**config.mk**
```make
export PLATFORM = asap7
export DESIGN_NAME = spike_event_scheduler
export DESIGN_NICKNAME = d
export VERILOG_FILES = /design/src/rtl/snn_sched_pkg.sv /design/src/rtl/lsb_first_encoder.sv /design/src/rtl/spike_event_scheduler.sv
export SDC_FILE = /design/constraint.sdc
export NUM_CORES = 1
export LEC_CHECK = 0
export BUFFER_PORTS_ARGS = -buffer_cell BUFx4_ASAP7_75t_R
export CAP_MARGIN = 40
export CELL_PAD_IN_SITES_DETAIL_PLACEMENT = 0
export CELL_PAD_IN_SITES_GLOBAL_PLACEMENT = 1
export CORE_MARGIN = 1
export CORE_UTILIZATION = 32
export CORNER = TC
export DETAILED_ROUTE_END_ITERATION = 10
export GPL_ROUTABILITY_DRIVEN = 0
export HOLD_SLACK_MARGIN = 10.0
export MAX_ROUTING_LAYER = M5
export PLACE_DENSITY = 0.78
export SYNTH_ARGS = -nofsm -noshare
export SYNTH_HDL_FRONTEND = slang
export SYNTH_SLANG_ARGS = --single-unit
```
**constraint.sdc**
```tcl
# times in ps, capacitances in fF
create_clock -name clk -period 600 [get_ports clk]
set_input_delay 60 -clock clk [delete_from_list [all_inputs] [get_ports clk]]
set_output_delay 60 -clock clk [all_outputs]
set_load 1 [all_outputs]
```
**src/rtl/snn_sched_pkg.sv**
```systemverilog
// Shared types and helpers for the spike event scheduler: FSM encoding,
// default drain length and the lowest-set-bit clearing mask.
package snn_sched_pkg;

  typedef enum logic [1:0] {
    ST_IDLE  = 2'd0,
    ST_ISSUE = 2'd1,
    ST_DRAIN = 2'd2,
    ST_DONE  = 2'd3
  } sched_state_e;

  localparam int SCHED_DRAIN_CYC = 2;
  localparam int SCHED_MAX_N     = 64;

  // All-ones except the lowest set bit of v; AND with v to retire that bit.
  function automatic logic [SCHED_MAX_N-1:0] lsb_clear_mask(input logic [SCHED_MAX_N-1:0] v);
    return ~(v & (~v + SCHED_MAX_N'(1)));
  endfunction

endpackage

```
**src/rtl/lsb_first_encoder.sv**
```systemverilog
// Combinational lowest-set-bit encoder: index of the lowest set bit of vec_i
// plus a flag that exactly one bit is set.
module lsb_first_encoder #(
  parameter int N_IN   = 8,
  parameter int ADDR_W = 3
) (
  input  logic [N_IN-1:0]   vec_i,
  output logic [ADDR_W-1:0] idx_o,
  output logic              single_o
);

  always_comb begin
    idx_o = '0;
    for (int i = N_IN - 1; i >= 0; i--) begin
      if (vec_i[i]) idx_o = ADDR_W'(i);
    end
  end

  assign single_o = (vec_i != '0) && ((vec_i & (vec_i - N_IN'(1))) == '0);

endmodule

```
**src/rtl/spike_event_scheduler.sv**
```systemverilog
// Serialises a captured spike vector into LSB-first weight-read events, drains the
// ROM/membrane pipeline, then pulses step_done. Optional SPIKE_SCHED_OVERRUN_EN adds drop tracking.
module spike_event_scheduler
  import snn_sched_pkg::*;
#(
  parameter int N_IN      = 8,
  parameter int ADDR_W    = 3,
  parameter int DRAIN_CYC = SCHED_DRAIN_CYC,
  parameter int CNT_W     = 8
) (
  input  logic              clk,
  input  logic              resetn,
  input  logic              step_start,
  input  logic [N_IN-1:0]   spike_vec,
  output logic              busy,
  output logic              evt_valid,
  output logic [ADDR_W-1:0] evt_addr,
  output logic              step_done,
  output logic              overrun,
  output logic [CNT_W-1:0]  drop_cnt
);

  localparam int DW = (DRAIN_CYC > 1) ? $clog2(DRAIN_CYC) : 1;
  localparam logic [DW-1:0] DRAIN_INIT = DW'(DRAIN_CYC - 1);

  sched_state_e      state_q;
  logic [N_IN-1:0]   pending_q;
  logic [DW-1:0]     drain_q;
  logic [ADDR_W-1:0] lsb_idx;
  logic              lsb_single;
  logic [N_IN-1:0]   pending_clr;

  lsb_first_encoder #(
    .N_IN  (N_IN),
    .ADDR_W(ADDR_W)
  ) u_enc (
    .vec_i   (pending_q),
    .idx_o   (lsb_idx),
    .single_o(lsb_single)
  );

  assign pending_clr = pending_q & N_IN'(lsb_clear_mask(SCHED_MAX_N'(pending_q)));

  // resetn is active-high despite its name.
  always_ff @(posedge clk) begin
    if (resetn) begin
      state_q   <= ST_IDLE;
      pending_q <= '0;
      drain_q   <= '0;
    end else begin
      case (state_q)
        ST_IDLE: begin
          if (step_start) begin
            pending_q <= spike_vec;
            drain_q   <= DRAIN_INIT;
            state_q   <= (spike_vec != '0) ? ST_ISSUE : ST_DRAIN;
          end
        end
        ST_ISSUE: begin
          pending_q <= pending_clr;
          if (lsb_single) begin
            drain_q <= DRAIN_INIT;
            state_q <= ST_DRAIN;
          end
        end
        ST_DRAIN: begin
          if (drain_q == '0) state_q <= ST_DONE;
          else               drain_q <= drain_q - DW'(1);
        end
        ST_DONE: state_q <= ST_IDLE;
        default: state_q <= ST_IDLE;
      endcase
    end
  end

  assign busy      = (state_q != ST_IDLE);
  assign evt_valid = (state_q == ST_ISSUE);
  assign evt_addr  = evt_valid ? lsb_idx : '0;
  assign step_done = (state_q == ST_DONE);

`ifdef SPIKE_SCHED_OVERRUN_EN
  logic             overrun_q;
  logic [CNT_W-1:0] drop_q;

  always_ff @(posedge clk) begin
    if (resetn) begin
      overrun_q <= 1'b0;
      drop_q    <= '0;
    end else if (step_start && busy) begin
      overrun_q <= 1'b1;
      if (drop_q != '1) drop_q <= drop_q + CNT_W'(1);
    end
  end

  assign overrun  = overrun_q;
  assign drop_cnt = drop_q;
`else
  assign overrun  = 1'b0;
  assign drop_cnt = '0;
`endif

endmodule

```
Word-level counts from Yosys, hierarchy flattened
Cells that the tools add are included.
{"block": "op_classes", "n_addsub": 3, "muxes": 20, "n_eq_ne": 6, "n_reduce_logical": 11, "n_bitwise": 5}
{"op": "2-to-1 mux 3 bit", "count": 9}
{"op": "bitwise AND 8 bit", "count": 3}
{"op": "NOT 8 bit", "count": 2}
{"op": "case mux 8 bit (2 select lines)", "count": 1}
{"op": "nonzero test 8 bit", "count": 2}
{"op": "adder 8 x 1 -> 8 bit (second input constant)", "count": 1}
{"op": "zero test 8 bit", "count": 1}
{"op": "2-to-1 mux 2 bit", "count": 4}
{"op": "2-to-1 mux 8 bit", "count": 1}
{"op": "case mux 2 bit (4 select lines)", "count": 1}
{"op": "subtractor 8 x 1 -> 8 bit (second input constant)", "count": 1}
{"op": "AND reduction 3 bit", "count": 2}
{"op": "equality test 2 bit (second input constant)", "count": 2}
{"op": "inequality test 2 bit (second input constant)", "count": 2}
{"op": "nonzero test 2 bit", "count": 2}
{"op": "2-to-1 mux 1 bit", "count": 3}
{"op": "case mux 1 bit (3 select lines)", "count": 1}
{"op": "nonzero test 3 bit", "count": 1}
{"op": "equality test 2 x 1 -> 1 bit (second input constant)", "count": 1}
{"op": "zero test 2 bit", "count": 1}
{"op": "inequality test 2 x 1 -> 1 bit (second input constant)", "count": 1}
{"op": "AND reduction 2 bit", "count": 1}
{"op": "logical AND 1 bit", "count": 1}
{"op": "subtractor 1 bit (second input constant)", "count": 1}
{"block": "totals", "inputBits": 11, "out_inout_bits": 15, "regBits": 11}

Depth between registers and ports, before layout
Gate-level depths: netlist of the first run.
{"block": "depth", "word_depth": 9, "ltp_mapped": 6, "depth_no_buf": 5}

Modules after synthesis
Synthesis of the first run repeated with hierarchy kept, for this count alone.
{"block": "hier_totals", "hier_cells": 118, "area_unflattened_um2": 12.495}
{"module": "spike_event_scheduler", "area_per_inst_um2": 10.162, "cells_each": 92, "n_inst": 1}
{"module": "lsb_first_encoder", "area_per_inst_um2": 2.333, "cells_each": 26, "n_inst": 1}

Worst setup path after synthesis of the first run
Ideal clock, no wire load.
{"block": "synth_timing", "path_type": "reg2reg", "start": "register pending_q[4]", "end": "register drain_q", "n_path_buf": 1, "stages_incl_launch_ff": 7, "slack_ps": 359.6, "arrival_time_ps": 219.4, "path_cell_list": "DFFHQNx1 -> BUFx6f -> AND3x4 -> AND4x1 -> OR5x1 -> OR3x1 -> AOI21x1"}
{"block": "synth_between", "elab_chain_cells": 6}
{"element": "start: declaration", "line_no": "spike_event_scheduler.sv:27", "rtl": "logic [N_IN-1:0] pending_q;"}
{"element": "start signal: assignment", "line_no": "spike_event_scheduler.sv:54", "rtl": "pending_q <= spike_vec;"}
{"element": "start signal: assignment", "line_no": "spike_event_scheduler.sv:60", "rtl": "pending_q <= pending_clr;"}
{"element": "subtractor 8 x 1 -> 8 bit", "line_no": "lsb_first_encoder.sv:19", "rtl": "assign single_o = (vec_i != '0) && ((vec_i & (vec_i - N_IN'(1))) == '0);"}
{"element": "bitwise AND 8 bit", "line_no": "lsb_first_encoder.sv:19"}
{"element": "zero test 8 bit", "line_no": "lsb_first_encoder.sv:19"}
{"element": "logical AND 1 bit (*)", "line_no": "lsb_first_encoder.sv:19"}
{"element": "inequality test 2 x 1 -> 1 bit (no line) (*)"}
{"element": "AND reduction 3 bit (no line) (*)"}
{"element": "end signal: assignment", "line_no": "spike_event_scheduler.sv:68", "rtl": "else drain_q <= drain_q - DW'(1);"}
{"element": "end: declaration", "line_no": "spike_event_scheduler.sv:28", "rtl": "logic [DW-1:0] drain_q;"}
Every way passes the cells marked *; elsewhere a longest branch is shown, timed or not.
A chain may end at the register's enable or synchronous reset.

Worst setup path in the final report of the first run
{"block": "layout_timing", "start": "register state_q[0]", "end": "output port evt_addr[2]"}
{"block": "layout_between", "elab_chain_cells": 2}
{"element": "start: declaration", "line_no": "spike_event_scheduler.sv:26", "rtl": "sched_state_e state_q;"}
{"element": "start signal: assignment", "line_no": "spike_event_scheduler.sv:56", "rtl": "state_q <= (spike_vec != '0) ? ST_ISSUE : ST_DRAIN;"}
{"element": "equality test 2 x 1 -> 1 bit", "line_no": "spike_event_scheduler.sv:77", "rtl": "assign evt_valid = (state_q == ST_ISSUE);"}
{"element": "2-to-1 mux 3 bit", "line_no": "spike_event_scheduler.sv:78", "rtl": "assign evt_addr = evt_valid ? lsb_idx : '0;"}
{"element": "end: declaration", "line_no": "spike_event_scheduler.sv:17", "rtl": "output logic [ADDR_W-1:0] evt_addr,"}
No other way between the ends.

==> results of run 1 <==
kinds of logic (layout without fill, tap and decap cells):
group | after synthesis | after routing | synth area share (%)
other | 1 | 9 | 0.331
AOI/OAI and AO/OA | 38 | 38 | 32.2
and+or+nand+nor | 36 | 36 | 26.2
buffers and inverters | 30 | 33 | 16.0
adders and majority gates | 1 | 1 | 0.992
DFF | 11 | 11 | 24.3
cells in the mapped netlist:
library cell	instances
MAJx2	1
AND3x1	5
OR3x1	4
AOI211x1	1
TIELOx1	1
AOI21x1	7
AND5x1	1
AND4x1	6
OAI21x1	1
AO32x1	2
AO21x1	10
AOI221x1	1
NOR2x1	7
OR5x1	2
BUFx2	12
OR2x2	1
BUFx4f	2
DFFHQNx1	11
OA211x2	5
BUFx6f	3
AND3x4	1
AND2x2	3
NAND2x1	4
OR4x1	2
INVx1	13
OA21x2	8
OA22x2	1
AO221x1	2
flip-flops by register name, summed over array words and instances, names as in the netlist:
| name | count |
|---|---|
| pending_q | 8 |
| state_q | 2 |
| drain_q | 1 |
area by class of cell:
class,instances,area (um^2)
fillers,219,24.3
repair buffers,16,1.63
inverters,13,0.569
clock buffers,4,0.292
tie cells,9,0.394
flip-flops and latches,11,3.21
well taps,46,1.34
multi-input cells,75,7.86
power by group:
| part | total, mW | switching, mW | leakage [nW] | internal [mW] |
|---|---|---|---|---|
| clock | 0.0145 | 0.00774 | 0.273 | 0.00676 |
| sequential | 0.0572 | 0.0211 | 2.48 | 0.0361 |
| combinational | 0.0935 | 0.0405 | 9.05 | 0.0529 |
metrics by stage:
step,cells,hold WS (ps),util (%),worst slack [ps]
finish,174,38.4,38.7,242
global route,174,38.3,38.7,232
CTS,174,38.5,38.7,244
detailed placement,170,83.2,37.9,292
global placement,170,82.6,37.9,299
floorplan,125,69.6,-,360
path summary, 6_finish.rpt:
check / to
setup / recovery: evt_addr[2]
hold / removal: drain_q
setup reg to reg: state_q[1]
hold reg to reg: drain_q
layer usage:
| layer | global-route usage (%) | routed length (um) | up-vias |
|---|---|---|---|
| M7 | - | 0 | - |
| M6 | - | 0 | 0 |
| M5 | 1.83 | 11 | 0 |
| M4 | 1.56 | 26 | 14 |
| M3 | 9.77 | 125 | 77 |
| M2 | 13.1 | 122 | 550 |
| M1 | - | - | 423 |
==> results.py, run 1 <==
metrics = {
    "outcome": {
        "status": "finished clean",
    },
    "global_route": {
        "grt_pass1_vias": 1033,
        "grtUsageTotal_pct": 7.01,
        "grt_max_degree": 17,
        "grt_overflow": 0,
        "grt_pass1_wl_um": 474,
    },
    "sta": {
        "fin_crit_sh_pct": 59.7,
        "tns_ps": 0,
        "max_freq_ghz": 2.79,
        "setup-violations-final": 0,
        "fin_crit_ps": 358,
        "relSlewSlack_pct": 63.2,
        "skew_ps": 2.34,
        "slew_violations": 0,
        "tightest_slew_ps": 118,
        "hold_viol_final": 0,
        "rsz0062_at_grt": "false",
    },
    "placed_design": {
        "place_area_um2": 15.0,
        "io_buffers": 16,
        "dp_hpwl_um": 221,
    },
    "finish": {
        "drive_gt1_share_pct": 31.3,
        "syn2layout_area_growth_pct": 15.7,
        "layout_common_cells": "BUFx4 (16), INVx1 (13), DFFHQNx1 (11)",
        "nNetsFinal": 140,
        "fin_area_um2": 15.3,
        "layout_commonest_cell": "BUFx4",
        "n_antenna_cell": 0,
    },
    "setup_path": {
        "worst-r2r-setup-slack_ps": 318,
        "cp_num_cells": 4,
        "worst-path-buf-inv": 2,
        "r2r-start": "pending_q[4]",
        "cp_top_family": "flip-flops",
        "ff2ff_path_depth": 5,
        "crit_start": "state_q[0]",
        "worstSetupPathType": "flip-flop to output port",
        "cpPeakStageDelay_ps": 99,
        "worstPathArrival_ps": 298,
        "worstPathRequired_ps": 540,
        "cp-end-kind": "output port",
        "crit_path_cell_trace": "INVx1 > AND2x2 > AND5x1 > BUFx4",
        "worst-path-max-fanout": 16,
        "crit_path_top_delay_cell": "DFFHQNx1",
        "startpoint_type": "flip-flop",
    },
    "clock_tree": {
        "cts.sinks": 11,
        "cts_buffers": 3,
        "cts.clk_slew.worst_paths_ps": 23,
        "ctsHoldBuffers": 0,
        "cts_tree": "done",
        "h-tree-depth": 1,
        "cts_setup_buffers": 0,
        "cts_resized": 0,
        "clockBufferDepth": 2,
        "cts-root-buf": "BUFx2",
        "insertion_delay_ps": 41,
    },
    "floorplan": {
        "die_h_um": 8.43,
        "start_util_pct": 33.4,
        "fp.dieW_um": 8.43,
        "rows": 23,
        "fp.dieArea_um2": 71.0,
        "core_um2": 39.6,
        "boundaryPins": 26,
    },
    "drt": {
        "avgViaCountPerCell": 6.11,
        "drc_errors": 0,
        "finalWirelength_um": 286,
        "drtPass1Iterations": 2,
        "postRouteAntennaNets": 0,
        "wl_per_cell_um": 1.64,
        "vias": 1064,
        "drt_iter0_drc": 31,
    },
    "pwr": {
        "pwr_density_cell_mw_per_mm2": 10800,
        "p_total_mw": 0.165,
        "p_leak_nw": 11.8,
        "ir_drop_mv": 2.27,
    },
    "logic_synthesis": {
        "syn-instance-count": 117,
        "syn_area_um2": 13.2,
        "synth_top_area_share_pct": 24.3,
        "synth-seq-area-share_pct": 24.3,
        "yosysUniqueCellTypes": 28,
        "synth.area.top_cells": "DFFHQNx1 (24%), AO21x1 (6.6%), BUFx2 (6.6%), AOI21x1 (6.2%), OA21x2 (6.2%)",
        "synth_top_area_cell": "DFFHQNx1",
        "avgSynthCellArea_um2": 0.113,
        "ys_warn_count": 1,
        "ys_seq_elements": 11,
    },
    "run": {
        "cap_violations": 0,
    },
    "hold_path": {
        "hold_class": "primary input to flip-flop",
        "hold_depth": 2,
        "worstHoldStart": "resetn",
    },
}
No activity file was read; power rests on OpenSTA's default activity.
==> run 2, diff against run 1 <==
Settings changed: ABC_AREA set to 1, PLACE_DENSITY 0.78 to 0.81.
Clock period 600 ps to 288 ps, I/O delays scaled along.
==> run 2 against run 1 <==
Effect of this change:
- cell count grew 4.0%
- flip-flop and latch count unchanged
- clock-buffer cell count unchanged
- critical path depth unchanged
- core utilization rose by 2.0 points
- critical path type unchanged
==> results.py, run 2 <==
metrics = {
    "clock_tree": {
        "cts_buffers": 3,
        "cts-root-buf": "BUFx2",
        "cts.sinks": 11,
        "clockBufferDepth": 2,
        "cts_tree": "done",
        "h-tree-depth": 1,
        "insertion_delay_ps": 41,
        "cts.clk_slew.worst_paths_ps": 23,
    },
    "global_route": {
        "grt_max_degree": 9,
        "grt_pass1_vias": 988,
        "grt_overflow": 0,
        "grt_pass1_wl_um": 419,
        "grtUsageTotal_pct": 6.37,
    },
    "finish": {
        "largest_reg_flops": 8,
        "layout_common_cells": "INVx1 (16), BUFx4 (16), AO21x1 (10), DFFHQNx1 (10)",
        "nNetsFinal": 147,
        "syn2layout_area_growth_pct": 24.9,
        "finish.utilization_pct": 40.7,
        "largest_registers": "pending_q (8), state_q (2), drain_q (1)",
        "seqCellArea_um2": 3.22,
        "multiInputGateArea_um2": 7.80,
        "final_cells": 181,
        "fillCellCount": 225,
        "regMostFlops": "pending_q",
        "drive_gt1_share_pct": 37.8,
        "n_antenna_cell": 0,
        "fin_area_um2": 15.8,
    },
    "floorplan": {
        "rows": 23,
        "fp.dieW_um": 8.29,
        "die_h_um": 8.29,
        "boundaryPins": 26,
        "core_um2": 38.9,
        "fp.dieArea_um2": 68.8,
        "start_util_pct": 32.6,
    },
    "outcome": {
        "status": "finished clean",
    },
    "logic_synthesis": {
        "avgSynthCellArea_um2": 0.111,
        "yosysUniqueCellTypes": 24,
        "syn-instance-count": 114,
        "syn_area_um2": 12.7,
        "synth_top_area_share_pct": 25.3,
        "synth.area.top_cells": "DFFHQNx1 (25%), AOI21x1 (8.3%), AO21x1 (6.9%), OA21x2 (6.4%), BUFx2 (5.8%)",
        "synth-seq-area-share_pct": 25.3,
        "synth.most_common_cell": "INVx1",
        "ys.flop_type": "DFFHQNx1",
        "async_flop_share_pct": 0,
        "synth_top_area_cell": "DFFHQNx1",
        "ys_seq_elements": 11,
        "synth_common_cells": "INVx1 (16), DFFHQNx1 (11), AO21x1 (10), BUFx2 (10), AOI21x1 (9)",
        "ys_warn_count": 1,
    },
    "setup_path": {
        "worstPathArrival_ps": 245,
        "worst-path-buf-inv": 2,
        "cp_top_family": "flip-flops",
        "cp-end-kind": "output port",
        "worst-path-max-fanout": 8,
        "crit_path_top_delay_cell": "DFFHQNx1",
        "cpPeakStageDelay_ps": 73,
        "startpoint_type": "flip-flop",
        "worstPathRequired_ps": 259,
        "crit_path_cell_trace": "NAND2x2 > INVx2 > OA211x2 > BUFx4",
        "worstSetupPathType": "flip-flop to output port",
    },
    "placed_design": {
        "io_buffers": 16,
        "dp.cells": 175,
        "dp_hpwl_um": 215,
        "dpl_worst_slack_ps": 33.0,
        "place_area_um2": 15.4,
    },
    "drt": {
        "wl_m2_um": 85,
        "postRouteAntennaNets": 0,
        "finalWirelength_um": 253,
        "drt_iter0_drc": 6,
        "drtPass1Iterations": 2,
        "drc_errors": 0,
        "vias": 959,
        "route.m3.wl_um": 133,
        "avgViaCountPerCell": 5.30,
        "wl_m4_um": 17,
        "wl_per_cell_um": 1.40,
    },
    "sta": {
        "tns_ps": 0,
        "setup-violations-final": 0,
        "fin_crit_ps": 274,
        "fin_crit_sh_pct": 95.2,
        "fin_ws_ps": 13.8,
        "skew_ps": 3.69,
        "worst_hold_slack_ps": 19.4,
        "relSlewSlack_pct": 81.7,
        "rsz0062_at_grt": "false",
        "hold_viol_final": 0,
        "tightest_slew_ps": 58.6,
        "slew_violations": 0,
        "max_freq_ghz": 3.65,
    },
    "pwr": {
        "pwr_density_cell_mw_per_mm2": 12900,
        "p_total_mw": 0.205,
        "ir_drop_mv": 2.98,
        "p_leak_nw": 12.0,
    },
    "run": {
        "cap_violations": 0,
    },
    "hold_path": {
        "hold_class": "primary input to flip-flop",
    },
}
[run 2: cell types whose count changed after synthesis, sizes merged, moves of 3 or more]
cell / before / now
OAI21: 1 / 4
AND4: 6 / 0
OR3: 4 / 0
BUF: 17 / 10
AO22: 0 / 3
NOR2: 7 / 10
INV: 13 / 19
NAND2: 4 / 10
[run 2: final cells by class]
cell class | count | area share (%)
Timing Repair Buffer | 19 | 11.9
Clock buffer | 4 | 1.84
Tap cell | 46 | 8.48
Sequential cell | 11 | 20.4
Inverter | 19 | 5.62
Tie cell | 9 | 2.49
Multi-Input combinational cell | 73 | 49.3
[run 2: worst reg2reg max path, delay by kind of cell, from the launching register on]
kind            cells  stage delay [ps]
simple gates        6              112
flops               1               75
compound gates      3               51
[run 2: where the power goes]
group          internal [mW]  switching, mW
Sequential            0.0585         0.0102
Combinational         0.0483         0.0583
Clock                 0.0141         0.0153
[run 2: path summary, 6_finish.rpt]
| check | slack, ps | from | endpoint | cells past startpoint |
|---|---|---|---|---|
| worst max-delay path | 14 | state_q[1] | evt_addr[0] | 4 |
| worst min-delay path | 19 | spike_vec[3] | pending_q[3] | 3 |
| worst min register to register | 67 | drain_q | drain_q | 3 |
| worst max register to register | 36 | pending_q[3] | drain_q | 9 |
[run 2: cell families (layout without fill, tap and decap cells)]
family | after synthesis | count (layout) | synth area share [%]
DFF | 11 | 11 | 25.3
buffers and inverters | 29 | 42 | 12.8
other | 1 | 9 | 0.345
and+or+nand+nor | 32 | 32 | 26.1
AOI/OAI and AO/OA | 40 | 40 | 34.4
adders and majority gates | 1 | 1 | 1.04
[run 2: metal layers]
metal / part of all wire, % / GRT usage (%)
M3: 53 / 10.9
M5: 6.7 / 3.07
M4: 6.7 / 1.16
M2: 34 / 8.57
M7: 0 / -
M6: 0 / -
[run 2: what timing repair did]
| action | CTS | global route |
|---|---|---|
| endpoints found under the setup margin | 2 | 0 |
| setup buffers | 1 | 0 |
| resized for setup | 1 | 0 |
| hold buffers | 1 | 0 |
| endpoints found under the hold margin | 1 | 0 |
==> run 3, diff against run 2 <==
Settings changed: CORE_MARGIN 1 to 0.75.
==> run 3 against run 2 <==
Effect of this change:
- sequential share of layout area stayed put
- design area unchanged
- highest routed layer unchanged
- setup slack got worse by 0.15 ps
- clock power grew 3%
- critical endpoint is now evt_addr[2]
- critical path type unchanged
- total power increased by 0.90%
- register-to-register slack is essentially flat
- critical path depth did not move
- flip-flop and latch count unchanged
==> results.py, run 3 (synthesis results as in run 2) <==
metrics = {
    "setup_path": {
        "worst-path-max-fanout": 8,
        "cp-end-kind": "output port",
        "worstSetupPathType": "flip-flop to output port",
        "startpoint_type": "flip-flop",
        "worstPathRequired_ps": 259,
        "worstPathArrival_ps": 246,
        "cpPeakStageDelay_ps": 73,
        "crit_path_cell_trace": "NAND2x2 > INVx2 > OA211x2 > BUFx4",
        "crit_path_top_delay_cell": "DFFHQNx1",
    },
    "clock_tree": {
        "cts.clk_slew.worst_paths_ps": 23,
        "cts-root-buf": "BUFx2",
        "cts_tree": "done",
        "clockBufferDepth": 2,
        "insertion_delay_ps": 41,
        "cts.sinks": 11,
        "cts_buffers": 3,
        "h-tree-depth": 1,
    },
    "finish": {
        "regMostFlops": "pending_q",
        "fin_area_um2": 15.8,
        "layout_common_cells": "INVx1 (16), BUFx4 (16), AO21x1 (10), DFFHQNx1 (10)",
        "largest_registers": "pending_q (8), state_q (2), drain_q (1)",
        "final_cells": 181,
        "n_antenna_cell": 0,
        "drive_gt1_share_pct": 37.8,
        "largest_reg_flops": 8,
        "nNetsFinal": 147,
        "syn2layout_area_growth_pct": 24.9,
        "fillCellCount": 222,
        "finish.utilization_pct": 40.7,
    },
    "global_route": {
        "grtUsagem3_pct": 12.8,
        "use_m2_pct": 10.3,
        "grt_overflow": 0,
        "grt_pass1_wl_um": 426,
        "use_m4_pct": 1.13,
        "grt_pass1_vias": 1007,
        "grt_max_degree": 9,
        "grtUsageTotal_pct": 7.48,
        "top_usage_layer": "M3",
    },
    "sta": {
        "skew_ps": 2.28,
        "max_freq_ghz": 3.65,
        "fin_crit_sh_pct": 95.3,
        "slew_violations": 0,
        "rsz0062_at_grt": "false",
        "hold_viol_final": 0,
        "setup-violations-final": 0,
        "relSlewSlack_pct": 82.1,
        "fin_crit_ps": 274,
        "tightest_slew_ps": 57.4,
        "tns_ps": 0,
    },
    "floorplan": {
        "die_h_um": 7.79,
        "core_um2": 38.9,
        "fp.dieW_um": 7.79,
        "boundaryPins": 26,
        "rows": 23,
        "fp.dieArea_um2": 60.7,
        "start_util_pct": 32.6,
    },
    "drt": {
        "drt_iter0_drc": 17,
        "drc_errors": 0,
        "vias": 973,
        "avgViaCountPerCell": 5.38,
        "finalWirelength_um": 256,
        "drtPass1Iterations": 2,
        "wl_per_cell_um": 1.41,
        "postRouteAntennaNets": 0,
    },
    "pwr": {
        "p_total_mw": 0.206,
        "p_leak_nw": 12.0,
        "ir_drop_mv": 2.53,
        "pwr_density_cell_mw_per_mm2": 13100,
    },
    "placed_design": {
        "dp.cells": 175,
        "place_area_um2": 15.4,
        "io_buffers": 16,
        "dp_hpwl_um": 211,
    },
    "run": {
        "cap_violations": 0,
    },
    "hold_path": {
        "hold_class": "primary input to flip-flop",
    },
    "outcome": {
        "status": "finished clean",
    },
}
## run 3: layout make-up
cell class                 instances  area (um^2)  area share, %
clock buffer                       4        0.292           1.84
inverter                          19        0.889           5.62
multi-input combinational         73         7.80           49.3
sequential                        11         3.22           20.4
tap                               46         1.34           8.48
tie                                9        0.394           2.49
timing repair buffer              19         1.88           11.9
## run 3: stage by stage
stage	setup slack (ps)	hold slack [ps]
4_1_cts	13.2	19.6
5_1_grt	3.48	18.2
3_3_place_gp	32.7	55.3
3_5_place_dp	32.7	55.1
6_report	13.7	20.0
2_1_floorplan	50.7	39.1
## run 3: repair_timing
item                                   CTS  global route
hold buffers                             1             0
endpoints found under the hold margin    1             0
resized for setup                        1             0
setup buffers                            1             0
setup endpoints to repair                2             0
## run 3: worst max-delay path, delay by kind of cell, from the launching register on
family	cells	cell delay [ps]
DFF	1	73
AOI/OAI and AO/OA	1	43
and+or+nand+nor	1	38
buffers and inverters	2	50
## run 3: final timing paths
kind	start	to	slack [ps]	cells past startpoint
hold / removal	spike_vec[3]	pending_q[3]	20	3
hold reg to reg	drain_q	drain_q	67	3
setup reg to reg	pending_q[3]	drain_q	38	9
setup / recovery	state_q[1]	evt_addr[2]	14	4
## run 3: metal layers
metal | routed length [um] | share of wire, %
M7 | 0 | 0
M3 | 136 | 53
M6 | 0 | 0
M5 | 19 | 7.4
M2 | 89 | 35
M4 | 11 | 4.3
## run 3: power breakdown
| part | total (mW) | switching, mW | internal, mW |
|---|---|---|---|
| logic | 0.108 | 0.0594 | 0.0483 |
| registers | 0.0685 | 0.0101 | 0.0584 |
| clock network | 0.0303 | 0.0162 | 0.0141 |
